File: src/rtl/rgb2gray_frame_ctrl_if.sv
// Memory-read, converter and gray-buffer signals shared by the frame controller and its neighbours.
// master = the frame controller, slave = memories / RGB2GRAY / gray buffer side.
interface rgb2gray_frame_ctrl_if #(
    parameter int ADDR_W = 16,
    parameter int DATA_W = 32
);
    logic              rd_en;
    logic [ADDR_W-1:0] rd_addr;
    logic [DATA_W-1:0] r_in;
    logic [DATA_W-1:0] g_in;
    logic [DATA_W-1:0] b_in;
    logic [DATA_W-1:0] r_out;
    logic [DATA_W-1:0] g_out;
    logic [DATA_W-1:0] b_out;
    logic              conv_we;
    logic [DATA_W-1:0] gray_in;
    logic              wr_en;
    logic [ADDR_W-1:0] wr_addr;
    logic [DATA_W-1:0] wr_data;
    logic              wr_ready;

    modport master (
        output rd_en, rd_addr, r_out, g_out, b_out, conv_we, wr_en, wr_addr, wr_data,
        input  r_in, g_in, b_in, gray_in, wr_ready
    );

    modport slave (
        input  rd_en, rd_addr, r_out, g_out, b_out, conv_we, wr_en, wr_addr, wr_data,
        output r_in, g_in, b_in, gray_in, wr_ready
    );
endinterface

File: src/rtl/rgb2gray_frame_ctrl.sv
// Frame sequencer: reads PIX_CNT pixels, feeds RGB2GRAY, writes gray words in address order.
// Optional macro FRAME_CNT_EN adds an 8-bit completed-frame counter output o_frame_num.
//
// state   | meaning
// --------+-----------------------------------------------------------
// S_IDLE  | waiting for i_start, not busy
// S_RUN   | issuing reads, one per cycle while the gray buffer is ready
// S_DRAIN | all reads issued, waiting for the final gray write
// S_DONE  | one-cycle done pulse, then back to idle
module rgb2gray_frame_ctrl #(
    parameter int PIX_CNT  = 40000,
    parameter int ADDR_W   = 16,
    parameter int DATA_W   = 32,
    parameter int CONV_LAT = 1
) (
    input  logic i_clk,
    input  logic i_rst,
    input  logic i_start,
    output logic o_busy,
    output logic o_done,
`ifdef FRAME_CNT_EN
    output logic [7:0] o_frame_num,
`endif
    rgb2gray_frame_ctrl_if.master bus
);

    localparam logic [ADDR_W-1:0] LAST_ADDR = ADDR_W'(PIX_CNT - 1);

    typedef enum logic [1:0] {
        S_IDLE  = 2'd0,
        S_RUN   = 2'd1,
        S_DRAIN = 2'd2,
        S_DONE  = 2'd3
    } state_t;

    state_t            r_state;
    state_t            w_state_nxt;
    logic [ADDR_W-1:0] r_rd_addr;
    logic [ADDR_W-1:0] r_wr_addr;
    // r_vld[0] marks memory data at the converter, r_vld[CONV_LAT] marks a valid gray word
    logic [CONV_LAT:0] r_vld;
    logic              w_rd_en;
    logic              w_wr_en;
    logic              w_conv_we;
    logic              w_busy;
    logic              w_done;
    logic              w_ready;
    logic [DATA_W-1:0] w_r_pix;
    logic [DATA_W-1:0] w_g_pix;
    logic [DATA_W-1:0] w_b_pix;
    logic [DATA_W-1:0] w_gray;

    assign w_ready   = bus.wr_ready;
    assign w_conv_we = r_vld[0] & w_ready;
    assign w_wr_en   = r_vld[CONV_LAT] & w_ready;

    always_ff @(posedge i_clk) begin
        if (i_rst) begin
            r_state <= S_IDLE;
        end else begin
            r_state <= w_state_nxt;
        end
    end

    always_comb begin
        w_state_nxt = r_state;
        w_rd_en     = 1'b0;
        w_busy      = 1'b0;
        w_done      = 1'b0;
        case (r_state)
            S_IDLE: begin
                if (i_start) begin
                    w_state_nxt = S_RUN;
                end
            end
            S_RUN: begin
                w_busy  = 1'b1;
                w_rd_en = w_ready;
                if (w_rd_en && (r_rd_addr == LAST_ADDR)) begin
                    w_state_nxt = S_DRAIN;
                end
            end
            S_DRAIN: begin
                w_busy = 1'b1;
                if (w_wr_en && (r_wr_addr == LAST_ADDR)) begin
                    w_state_nxt = S_DONE;
                end
            end
            S_DONE: begin
                w_busy      = 1'b1;
                w_done      = 1'b1;
                w_state_nxt = S_IDLE;
            end
            default: begin
                w_state_nxt = S_IDLE;
            end
        endcase
    end

    // Counters saturate at the last address so they never leave the frame
    always_ff @(posedge i_clk) begin
        if (i_rst) begin
            r_rd_addr <= '0;
            r_wr_addr <= '0;
        end else if ((r_state == S_IDLE) && i_start) begin
            r_rd_addr <= '0;
            r_wr_addr <= '0;
        end else begin
            if (w_rd_en && (r_rd_addr != LAST_ADDR)) begin
                r_rd_addr <= r_rd_addr + 1'b1;
            end
            if (w_wr_en && (r_wr_addr != LAST_ADDR)) begin
                r_wr_addr <= r_wr_addr + 1'b1;
            end
        end
    end

    // The whole chain freezes on a stall so read data and gray words stay aligned
    always_ff @(posedge i_clk) begin
        if (i_rst) begin
            r_vld <= '0;
        end else if (w_ready) begin
            r_vld <= {r_vld[CONV_LAT-1:0], w_rd_en};
        end
    end

`ifdef FRAME_CNT_EN
    logic [7:0] r_frame_num;

    always_ff @(posedge i_clk) begin
        if (i_rst) begin
            r_frame_num <= '0;
        end else if (r_state == S_DONE) begin
            r_frame_num <= r_frame_num + 8'd1;
        end
    end

    assign o_frame_num = r_frame_num;
`endif

    assign w_r_pix = bus.r_in;
    assign w_g_pix = bus.g_in;
    assign w_b_pix = bus.b_in;
    assign w_gray  = bus.gray_in;

    assign bus.rd_en   = w_rd_en;
    assign bus.rd_addr = r_rd_addr;
    assign bus.r_out   = w_r_pix;
    assign bus.g_out   = w_g_pix;
    assign bus.b_out   = w_b_pix;
    assign bus.conv_we = w_conv_we;
    assign bus.wr_en   = w_wr_en;
    assign bus.wr_addr = r_wr_addr;
    assign bus.wr_data = w_gray;

    assign o_busy = w_busy;
    assign o_done = w_done;

endmodule

File: src/flat_wrapper.sv
// flat-port wrapper written by rule: the top's interface ports become plain ports
module rgb2gray_frame_ctrl_flat 
#(
    parameter int PIX_CNT  = 40000,
    parameter int ADDR_W   = 16,
    parameter int DATA_W   = 32,
    parameter int CONV_LAT = 1
)
  (i_clk, i_rst, i_start, o_busy, o_done, bus_rd_en, bus_rd_addr, bus_r_out, bus_g_out, bus_b_out, bus_conv_we, bus_wr_en, bus_wr_addr, bus_wr_data, bus_r_in, bus_g_in, bus_b_in, bus_gray_in, bus_wr_ready);
  rgb2gray_frame_ctrl_if #(.ADDR_W(ADDR_W), .DATA_W(DATA_W)) bus_i ();
  input  logic i_clk;
  input  logic i_rst;
  input  logic i_start;
  output logic o_busy;
  output logic o_done;
  output wire logic [$bits(bus_i.rd_en)-1:0] bus_rd_en;
  output wire logic [$bits(bus_i.rd_addr)-1:0] bus_rd_addr;
  output wire logic [$bits(bus_i.r_out)-1:0] bus_r_out;
  output wire logic [$bits(bus_i.g_out)-1:0] bus_g_out;
  output wire logic [$bits(bus_i.b_out)-1:0] bus_b_out;
  output wire logic [$bits(bus_i.conv_we)-1:0] bus_conv_we;
  output wire logic [$bits(bus_i.wr_en)-1:0] bus_wr_en;
  output wire logic [$bits(bus_i.wr_addr)-1:0] bus_wr_addr;
  output wire logic [$bits(bus_i.wr_data)-1:0] bus_wr_data;
  input wire logic [$bits(bus_i.r_in)-1:0] bus_r_in;
  input wire logic [$bits(bus_i.g_in)-1:0] bus_g_in;
  input wire logic [$bits(bus_i.b_in)-1:0] bus_b_in;
  input wire logic [$bits(bus_i.gray_in)-1:0] bus_gray_in;
  input wire logic [$bits(bus_i.wr_ready)-1:0] bus_wr_ready;
  assign bus_rd_en = bus_i.rd_en;
  assign bus_rd_addr = bus_i.rd_addr;
  assign bus_r_out = bus_i.r_out;
  assign bus_g_out = bus_i.g_out;
  assign bus_b_out = bus_i.b_out;
  assign bus_conv_we = bus_i.conv_we;
  assign bus_wr_en = bus_i.wr_en;
  assign bus_wr_addr = bus_i.wr_addr;
  assign bus_wr_data = bus_i.wr_data;
  assign bus_i.r_in = bus_r_in;
  assign bus_i.g_in = bus_g_in;
  assign bus_i.b_in = bus_b_in;
  assign bus_i.gray_in = bus_gray_in;
  assign bus_i.wr_ready = bus_wr_ready;
  rgb2gray_frame_ctrl #(.PIX_CNT(PIX_CNT), .ADDR_W(ADDR_W), .DATA_W(DATA_W), .CONV_LAT(CONV_LAT)) u_core (.i_clk(i_clk), .i_rst(i_rst), .i_start(i_start), .o_busy(o_busy), .o_done(o_done), .bus(bus_i));
endmodule
File: config.mk
export PLATFORM = ihp-sg13g2
export DESIGN_NAME = rgb2gray_frame_ctrl_flat
export DESIGN_NICKNAME = d
export VERILOG_FILES = /design/src/rtl/rgb2gray_frame_ctrl_if.sv /design/src/rtl/rgb2gray_frame_ctrl.sv /design/src/flat_wrapper.sv
export SDC_FILE = /design/constraint.sdc
export NUM_CORES = 1
export LEC_CHECK = 0
export ABC_CLOCK_PERIOD_IN_PS = 1500
export BUFFER_PORTS_ARGS = -buffer_cell sg13g2_buf_4
export CELL_PAD_IN_SITES_DETAIL_PLACEMENT = 1
export CELL_PAD_IN_SITES_GLOBAL_PLACEMENT = 1
export CORE_ASPECT_RATIO = 1.25
export CORE_MARGIN = 35
export CORE_UTILIZATION = 25
export DETAILED_ROUTE_END_ITERATION = 6
export GPL_TIMING_DRIVEN = 0
export PLACE_DENSITY = 0.83
export SYNTH_ARGS = -nofsm -noshare
export SYNTH_HDL_FRONTEND = slang
export SYNTH_SLANG_ARGS = --single-unit
File: constraint.sdc
create_clock -name i_clk -period 1.5 [get_ports i_clk]
set_input_delay 0.075 -clock i_clk [delete_from_list [all_inputs] [get_ports i_clk]]
set_output_delay 0.075 -clock i_clk [all_outputs]
set_load 0.02 [all_outputs]
Word-level counts from Yosys, hierarchy flattened. Index checks and enable logic that the tools add are counted.

Bits in registers: 36. Word-level logic and storage cells: 34.

Reductions and logical operators: 9. Equal/unequal tests: 10. Add/subtract/negate cells: 2. Muxes and demuxes: 7. Bitwise operators: 2.

Operators by type and width (count): 16-bit by 1-bit adder with 16-bit output, second input constant (2); 16-bit equality test, second input constant (2); 16-bit != test, second input constant (2); 2-bit one-hot mux with 4 select lines (1); 2-bit two-way mux (3); 1-bit logical AND (5); 2-bit equality test, second input constant (2); 2-bit by 1-bit != test with 1-bit output, second input constant (2); 1-bit two-way mux (3); 3-bit AND reduction (1); 3-bit OR reduction (1); 1-bit bitwise AND (2); 2-bit by 1-bit equality test with 1-bit output, second input constant (1); 2-bit logical NOT (1); 2-bit != test, second input constant (1); 2-bit OR reduction (1).

Depth between registers and ports, before layout. Gate-level depths: netlist of the first run.

Depth in word-level cells: 4. Mapped depth: 6.

Worst setup path after synthesis of the first run. No wires, ideal clock.

Path kind: reg2reg. Start: register u_core.r_wr_addr[2], in the netlist u_core.bus.wr_addr[2]. End: register u_core.r_wr_addr[15], in the netlist u_core.bus.wr_addr[15]. Data required time: 1.378 ns. Buffers on the path: 1. Clock period less this slack: 1.197 ns. Library setup time: 0.122 ns. Data arrival time: 1.075 ns. Cell stages (with the launch flop): 6. Slack: 0.303 ns. Path through: dfrbpq_1 > and4_1 > buf_8 > nand4_1 > nor3_2 > mux2_1.

Word-level cells in the longest chain between the ends: 2. Elaborated cells on any way between the ends: 3. Those cells by class: add/sub: 1; eq/ne: 1; reduce/logical: 1.

RTL lines: from (decl) (RTL line rgb2gray_frame_ctrl.sv:39) `logic [ADDR_W-1:0] r_wr_addr;`; from (signal assigned) (RTL line rgb2gray_frame_ctrl.sv:113) `r_wr_addr <= r_wr_addr + 1'b1;`; parallel branches: the longest is 2 deep, another holds 16-bit by 1-bit adder with 16-bit output.

Several ways; the timed one is not identified. A chain may end at the register's enable or synchronous reset.

Worst setup path after layout of the first run.
Start: register u_core.r_wr_addr[0], in the netlist u_core.bus.wr_addr[0]. End: register u_core.r_wr_addr[13], in the netlist u_core.bus.wr_addr[13].

Same word-level chain as after synthesis.

==> results of run 1 <==
## sequential cells by signal (all words and copies together) (netlist names)
name,count
u_core.bus.rd_addr,16
u_core.bus.wr_addr,16
u_core.r_state,2
u_core.r_vld,2
## stage by stage
stage	utilization	hold WS [ps]	setup TNS [ps]	setup slack [ps]	cells
final	0.426	59.1	0	74.9	575
after CTS	0.425	50.0	0	24.2	574
after floorplan	-	128	0	303	386
after global routing	0.426	53.0	-1.81	-1.81	575
after global placement	0.408	231	0	157	554
after detailed placement	0.411	235	-213	-35.4	561
## repair_timing
action,in CTS,in global routing
endpoints found under the setup margin,8,10
pin swaps,0,1
setup buffers,0,1
gates resized for setup,1,2
## final cells by class
| cell class | count | area [um^2] | area share |
|---|---|---|---|
| Sequential cell | 36 | 1760 | 0.232 |
| Tie cell | 36 | 261 | 0.0344 |
| Timing Repair Buffer | 176 | 2510 | 0.330 |
| Clock buffer | 9 | 212 | 0.0280 |
| Multi-Input combinational cell | 165 | 1730 | 0.227 |
| Clock inverter | 4 | 21.8 | 0.00287 |
| Inverter | 11 | 59.9 | 0.00789 |
| Buffer | 138 | 1040 | 0.137 |
## routing by layer
layer	part of all wire	wire length, um	GRT usage	up-vias
Metal5	0	0	0	-
Metal4	0.0078	178	0.000413	0
Metal1	-	-	-	1480
Metal3	0.60	13700	0.146	34
Metal2	0.39	8940	0.130	1286
## report_power, final
part	internal (uW)	switching [uW]
registers	1310	4.04
clock network	448	268
logic	231	248
## cell families (layout without fill, tap and decap cells)
family | count (synthesis) | after routing | synth area share
flip-flops | 36 | 36 | 0.384
other | 1 | 36 | 0.00158
buffers and inverters | 149 | 338 | 0.239
AO/OA/AOI/OAI | 40 | 40 | 0.0810
AND/OR/NAND/NOR | 110 | 110 | 0.238
XOR/XNOR | 4 | 4 | 0.0126
multiplexers | 11 | 11 | 0.0435
## cells in the final DEF (no fill, tap or decap)
cell type    n
and2_1      17
nand2_1     12
nor4_2       4
nand3_1     11
buf_8       11
or2_1        4
nand2b_1     5
nor2_2       1
dfrbpq_1    36
and4_1       3
buf_2        4
nand4_1      9
tiehi       36
nand3b_1     3
a21o_1       1
and4_2       1
a221oi_1     1
buf_1      139
buf_4      169
xor2_1       1
o21ai_1     13
nor2_1      20
xnor2_1      3
nor2b_1      1
nor3_2       1
inv_1       15
nor3_1       6
and3_1       1
or3_1       10
or4_1        1
mux2_1      11
a21oi_1     25
## final timing paths
path	start	slack (ps)	depth (start not counted)	to
worst max-delay path	u_core.bus.wr_addr[0]	70	8	u_core.bus.wr_addr[13]
worst min-delay path	i_rst	60	2	u_core.r_vld[1]
worst max register to register	u_core.bus.wr_addr[0]	70	8	u_core.bus.wr_addr[13]
worst min register to register	u_core.r_vld[1]	310	2	u_core.r_vld[1]
==> key figures, run 1 <==
Worst hold path
  – Worst hold path class: in -> reg

Floorplan
  – Tap cell count: 0
  – Num ports: 297
  – Rows: 39
  – Chip height: 222 um
  – Initial Util: 0.257
  – Chip Width: 191 um
  – Die area: 42400 um^2
  – Core region area: 17800 um^2

Yosys
  – Syn_area_per_cell: around 13 um^2
  – Flops & latches, synth: 36
  – Top post-synthesis cells by count: buf_1, dfrbpq_1, a21oi_1
  – Post-synth top area share: 0.384
  – Top cells by area, synth: dfrbpq_1, buf_1, a21oi_1
  – Post-synth top flop: dfrbpq_1
  – Sequential element share of the synthesized area: 0.384
  – Yosys cell types: 30
  – Post-Synthesis Cells: 351
  – Yosys warnings: 1
  – Post-Syn Area: 4590 um^2
  – Most common cell in the netlist: buf_1
  – Synth area leader: dfrbpq_1

Global routing
  – Vias in the first global route: 2994
  – Antenna violations before repair: 0
  – Total Routing Usage GR: 0.0697
  – Largest net degree at the start of global routing: 9
  – Remaining global-route overflow: 0
  – Global-route wire length before repair: roughly 30 mm

Critical path
  – Worst Path Arrival: 1470 ps
  – Worst Path Buf+Inv: 4
  – Crit path kind: reg -> reg
  – CP cell instances: and3_1 > buf_8 > buf_1 > nand3_1 > buf_1 > buf_1 > or3_1 > a21oi_1
  – Crit-path max FO: 8
  – CP dominant cell by count: buf_1
  – Max incr delay on CP: 220 ps
  – Worst endpoint required time: between 1500 and 2000 ps
  – Slowest stage cell, crit path: dfrbpq_1
  – Top delay family on crit path: buffers and inverters
  – CP startpoint kind: flop
  – Crit. End Element: flop

Timing
  – Final Hold Viols: 0
  – Max Freq: 702 MHz
  – Clock skew: 2.13 ps
  – Max-fanout violation count: 0
  – Pins over their slew limit: 0
  – Rel. slew slack: 0.852
  – Final period util: 0.950
  – Setup violations, final: 0
  – Tightest Pin Transition: ~370 ps
  – Minimum clock period: 1430 ps

Clocking
  – CTS max path bufs: 2
  – CTS Sinks: 36
  – Hold_buf cts: 0
  – Clk root buf: buf_8
  – TritonCTS clock tree: done
  – Cts bufs inserted: 9
  – Clock-pin slew on the worst setup and hold paths: ~30 ps
  – H-tree Lvls: 3
  – Worst skew pair latency: 170 ps

Placed design
  – GPL Wtd Cong: 0.720
  – Port Buffers: 168
  – Dpl cell area: 7330 um^2
  – DPL Wire Length: roughly 21 mm

Finish
  – Synth-to-layout area growth: 65.3%
  – Filler Cell Count: 1294
  – Final Net Count: slightly above 700
  – Antenna cell count: 0
  – Final Cell Area: 7590 um^2
  – Proportion of layout cells with a drive suffix above 1: 0.332

Detailed routing
  – Vias per cell: 4.87
  – WL/cell: 39.7 um
  – Drt first pass iters: 4
  – Routed Antenna Nets: 0
  – Initial DRC count: 123
  – DR vias: between 2000 and 3000
  – WL final: 22.8 mm
  – DRC: 0

Pwr
  – VDD IR max: 13.5 mV
  – Static leakage: 0.646 uW
  – Tot Pwr: 2510 uW
  – Pwr dens: 330 nW/um^2

Status
  – Status: complete, no violations

Flow run
  – Max cap viols: 0
(Power assumes the default switching activity.)
==> run 2: changes to the inputs <==
ABC_AREA = 1   (was default)
ABC_CLOCK_PERIOD_IN_PS = 1700   (was 1500)
CORE_UTILIZATION = 26   (was 25)
PLACE_DENSITY = 0.91   (was 0.83)
clock period = 1.7 ns   (was 1.5 ns; I/O delays follow)
==> key figures, run 2 <==
Status
  – Status: complete, no violations (unchanged)

Finish
  – Post-Layout Cell Count: 574 (was 575)
  – Most frequent cells in the layout: buf_4, buf_1, nor2_1 (was buf_4, buf_1, dfrbpq_1, tiehi, a21oi_1)
  – Antenna cell count: 0 (unchanged)
  – Proportion of layout cells with a drive suffix above 1: 0.340 (was 0.332)
  – Synth-to-layout area growth: 69.2% (was 65.3%)
  – Filler Cell Count: 1232 (was 1294)
  – Commonest non-fill, non-tap cell in the layout: buf_4 (unchanged)
  – Final Net Count: 704 (was 705)

Yosys
  – Synth area leader: dfrbpq_1 (unchanged)
  – Post-Syn Area: 4260 um^2 (was 4590 um^2)
  – Post-synth top flop: dfrbpq_1 (unchanged)
  – Top post-synthesis cells by count: buf_1, nor2_1, dfrbpq_1 (was buf_1, dfrbpq_1, a21oi_1)
  – Sequential element share of the synthesized area: 0.414 (was 0.384)
  – Post-synth top area share: 0.414 (was 0.384)
  – Top cells by area, synth: dfrbpq_1, buf_1, nor2_1 (was dfrbpq_1, buf_1, a21oi_1)
  – Syn_area_per_cell: 12.0 um^2 (was 13.1 um^2)
  – Yosys cell types: 24 (was 30)
  – Yosys warnings: 1 (unchanged)
  – Flops & latches, synth: 36 (unchanged)
  – Post-Synthesis Cells: 355 (was 351)
  – Most common cell in the netlist: buf_1 (unchanged)

Floorplan
  – Rows: 37 (was 39)
  – Die area: 39300 um^2 (was 42400 um^2)
  – Initial Util: 0.267 (was 0.257)
  – Tap cell count: 0 (unchanged)
  – Chip height: 213 um (was 222 um)
  – Chip Width: 185 um (was 191 um)
  – Core region area: 16000 um^2 (was 17800 um^2)
  – Num ports: 297 (unchanged)

Global routing
  – Total Routing Usage GR: 0.0796 (was 0.0697)
  – Largest net degree at the start of global routing: 9 (unchanged)
  – Antenna violations before repair: 0 (unchanged)
  – Remaining global-route overflow: 0 (unchanged)
  – Vias in the first global route: 2683 (was 2994)
  – Global-route wire length before repair: 31.1 mm (was 30.0 mm)

Critical path
  – Worst Path Arrival: 1530 ps (was 1470 ps)
  – Crit-path max FO: 7 (was 8)
  – CP cell instances: nand3_1 > nor2b_2 > nand2_2 > nor2_2 > nand3_1 > nor2b_2 > nand2_2 > nor2b_2 > nand2_2 > nor2_1 > nor3_2 (was and3_1 > buf_8 > buf_1 > nand3_1 > buf_1 > buf_1 > or3_1 > a21oi_1)
  – CP startpoint kind: flop (unchanged)
  – Slowest stage cell, crit path: dfrbpq_1 (unchanged)
  – Crit. End Element: flop (unchanged)
  – Top delay family on crit path: simple AND/OR/NAND/NOR gates (was buffers and inverters)
  – Worst endpoint required time: 1750 ps (was 1540 ps)
  – Worst Path Buf+Inv: 0 (was 4)
  – Crit path kind: reg -> reg (unchanged)
  – Max incr delay on CP: 220 ps (about the same)

Timing
  – Final period util: 0.869 (was 0.950)
  – Tightest Pin Transition: 220 ps (was 372 ps)
  – Pins over their slew limit: 0 (unchanged)
  – Minimum clock period: 1480 ps (was 1430 ps)
  – Setup_tns: 0 ps (unchanged)
  – Final hold slack: 59.6 ps (was 59.1 ps)
  – Max Freq: 677 MHz (was 702 MHz)
  – RSZ-0062 raised after global routing: false
  – Final Hold Viols: 0 (unchanged)
  – Max-fanout violation count: 0 (unchanged)
  – Rel. slew slack: 0.912 (was 0.852)
  – Clock skew: 2.36 ps (was 2.13 ps)
  – Setup violations, final: 0 (unchanged)

Pwr
  – VDD IR max: 5.71 mV (was 13.5 mV)
  – Pwr dens: 311 nW/um^2 (was 330 nW/um^2)
  – Static leakage: 0.537 uW (was 0.646 uW)
  – Tot Pwr: 2250 uW (was 2510 uW)

Detailed routing
  – WL Metal2: 10.4 mm (was 8.94 mm)
  – Routed Antenna Nets: 0 (unchanged)
  – DR vias: 2639 (was 2800)
  – WL Metal4: 28 um (was 178 um)
  – Vias per cell: 4.60 (was 4.87)
  – WL/cell: 42.7 um (was 39.7 um)
  – WL final: 24.5 mm (was 22.8 mm)
  – DRC: 0 (unchanged)
  – Drt first pass iters: 4 (unchanged)
  – Metal3 WL: 14.0 mm (was 13.7 mm)
  – Initial DRC count: 131 (was 123)

Clocking
  – Hold_buf cts: 0 (unchanged)
  – TritonCTS clock tree: done (unchanged)
  – Clk root buf: buf_8 (unchanged)
  – Cts bufs inserted: 9 (unchanged)
  – Worst skew pair latency: 170 ps (about the same)
  – CTS max path bufs: 2 (unchanged)
  – H-tree Lvls: 3 (unchanged)
  – Clock-pin slew on the worst setup and hold paths: 30 ps (about the same)
  – CTS Sinks: 36 (unchanged)
  – Post-CTS Setup Bufs: 0 (unchanged)

Worst hold path
  – Worst hold path class: in -> reg (unchanged)

Flow run
  – Max cap viols: 0 (unchanged)

Placed design
  – GPL Wtd Cong: 0.792 (was 0.720)
  – Placed instance count: 561 (unchanged)
  – DPL Wire Length: 23.2 mm (was 21.0 mm)
  – Port Buffers: 168 (unchanged)
==> run 2: cell types whose count changed after synthesis, sizes merged, moves of 6 or more <==
cell and change:
nand2 +19, nor3 +24, and2 -15, mux2 -11, a21oi -12, nor2 +22
o21ai -11, inv +23, nand4 -6, or3 -10, nor2b +12, buf -7
==> run 2: logic make-up after synthesis <==
kind of cell,Yosys count,synth area share
buffers and inverters,165,0.267
AND/OR/NAND/NOR,136,0.279
flip-flops,36,0.414
AO/OA/AOI/OAI,16,0.0353
XOR/XNOR,1,0.00340
other,1,0.00170
==> run 2: worst paths after layout <==
check / cells after the start / end / slack, ps / startpoint
max: 11 / u_core.bus.wr_addr[15] / 220 / u_core.bus.wr_addr[0]
min: 2 / u_core.r_vld[0] / 60 / i_rst
max reg2reg: 11 / u_core.bus.wr_addr[15] / 220 / u_core.bus.wr_addr[0]
min reg2reg: 2 / u_core.r_vld[0] / 310 / u_core.r_vld[0]
==> run 2: final cells by class <==
type                            instances  area [um^2]  share of cell area
Timing Repair Buffer                  171         2460               0.341
Sequential cell                        36         1760               0.244
Multi-Input combinational cell        153         1360               0.188
Buffer                                131          951               0.132
Tie cell                               36          261              0.0362
Clock buffer                            9          212              0.0294
Inverter                               34          187              0.0259
Clock inverter                          4         21.8             0.00302
==> run 2: layer usage <==
metal   up-vias  GRT usage  share of wire
Metal1     1408          -              -
Metal2     1213      0.165           0.43
Metal3       18      0.154           0.57
Metal4        0          0         0.0011
Metal5        -          0              0
==> run 2: power breakdown <==
group	switching, uW	internal [uW]
Combinational	240	208
Sequential	3.67	1160
Clock	242	395
Total	486	1760
==> run 2: repair_timing <==
| action | in CTS | in global routing |
|---|---|---|
| gates resized for setup | 0 | 1 |
| endpoints found under the setup margin | 0 | 5 |
| endpoints found under the hold margin | 0 | 0 |
==> run 2: metrics by stage <==
step | util | setup slack [ps] | instance area [um^2]
finish | 0.452 | 223 | 7210
global placement | 0.435 | 326 | 6960
global route | 0.452 | 62.9 | 7210
CTS | 0.451 | 108 | 7210
detailed placement | 0.437 | 119 | 6980
floorplan | - | 423 | 4520
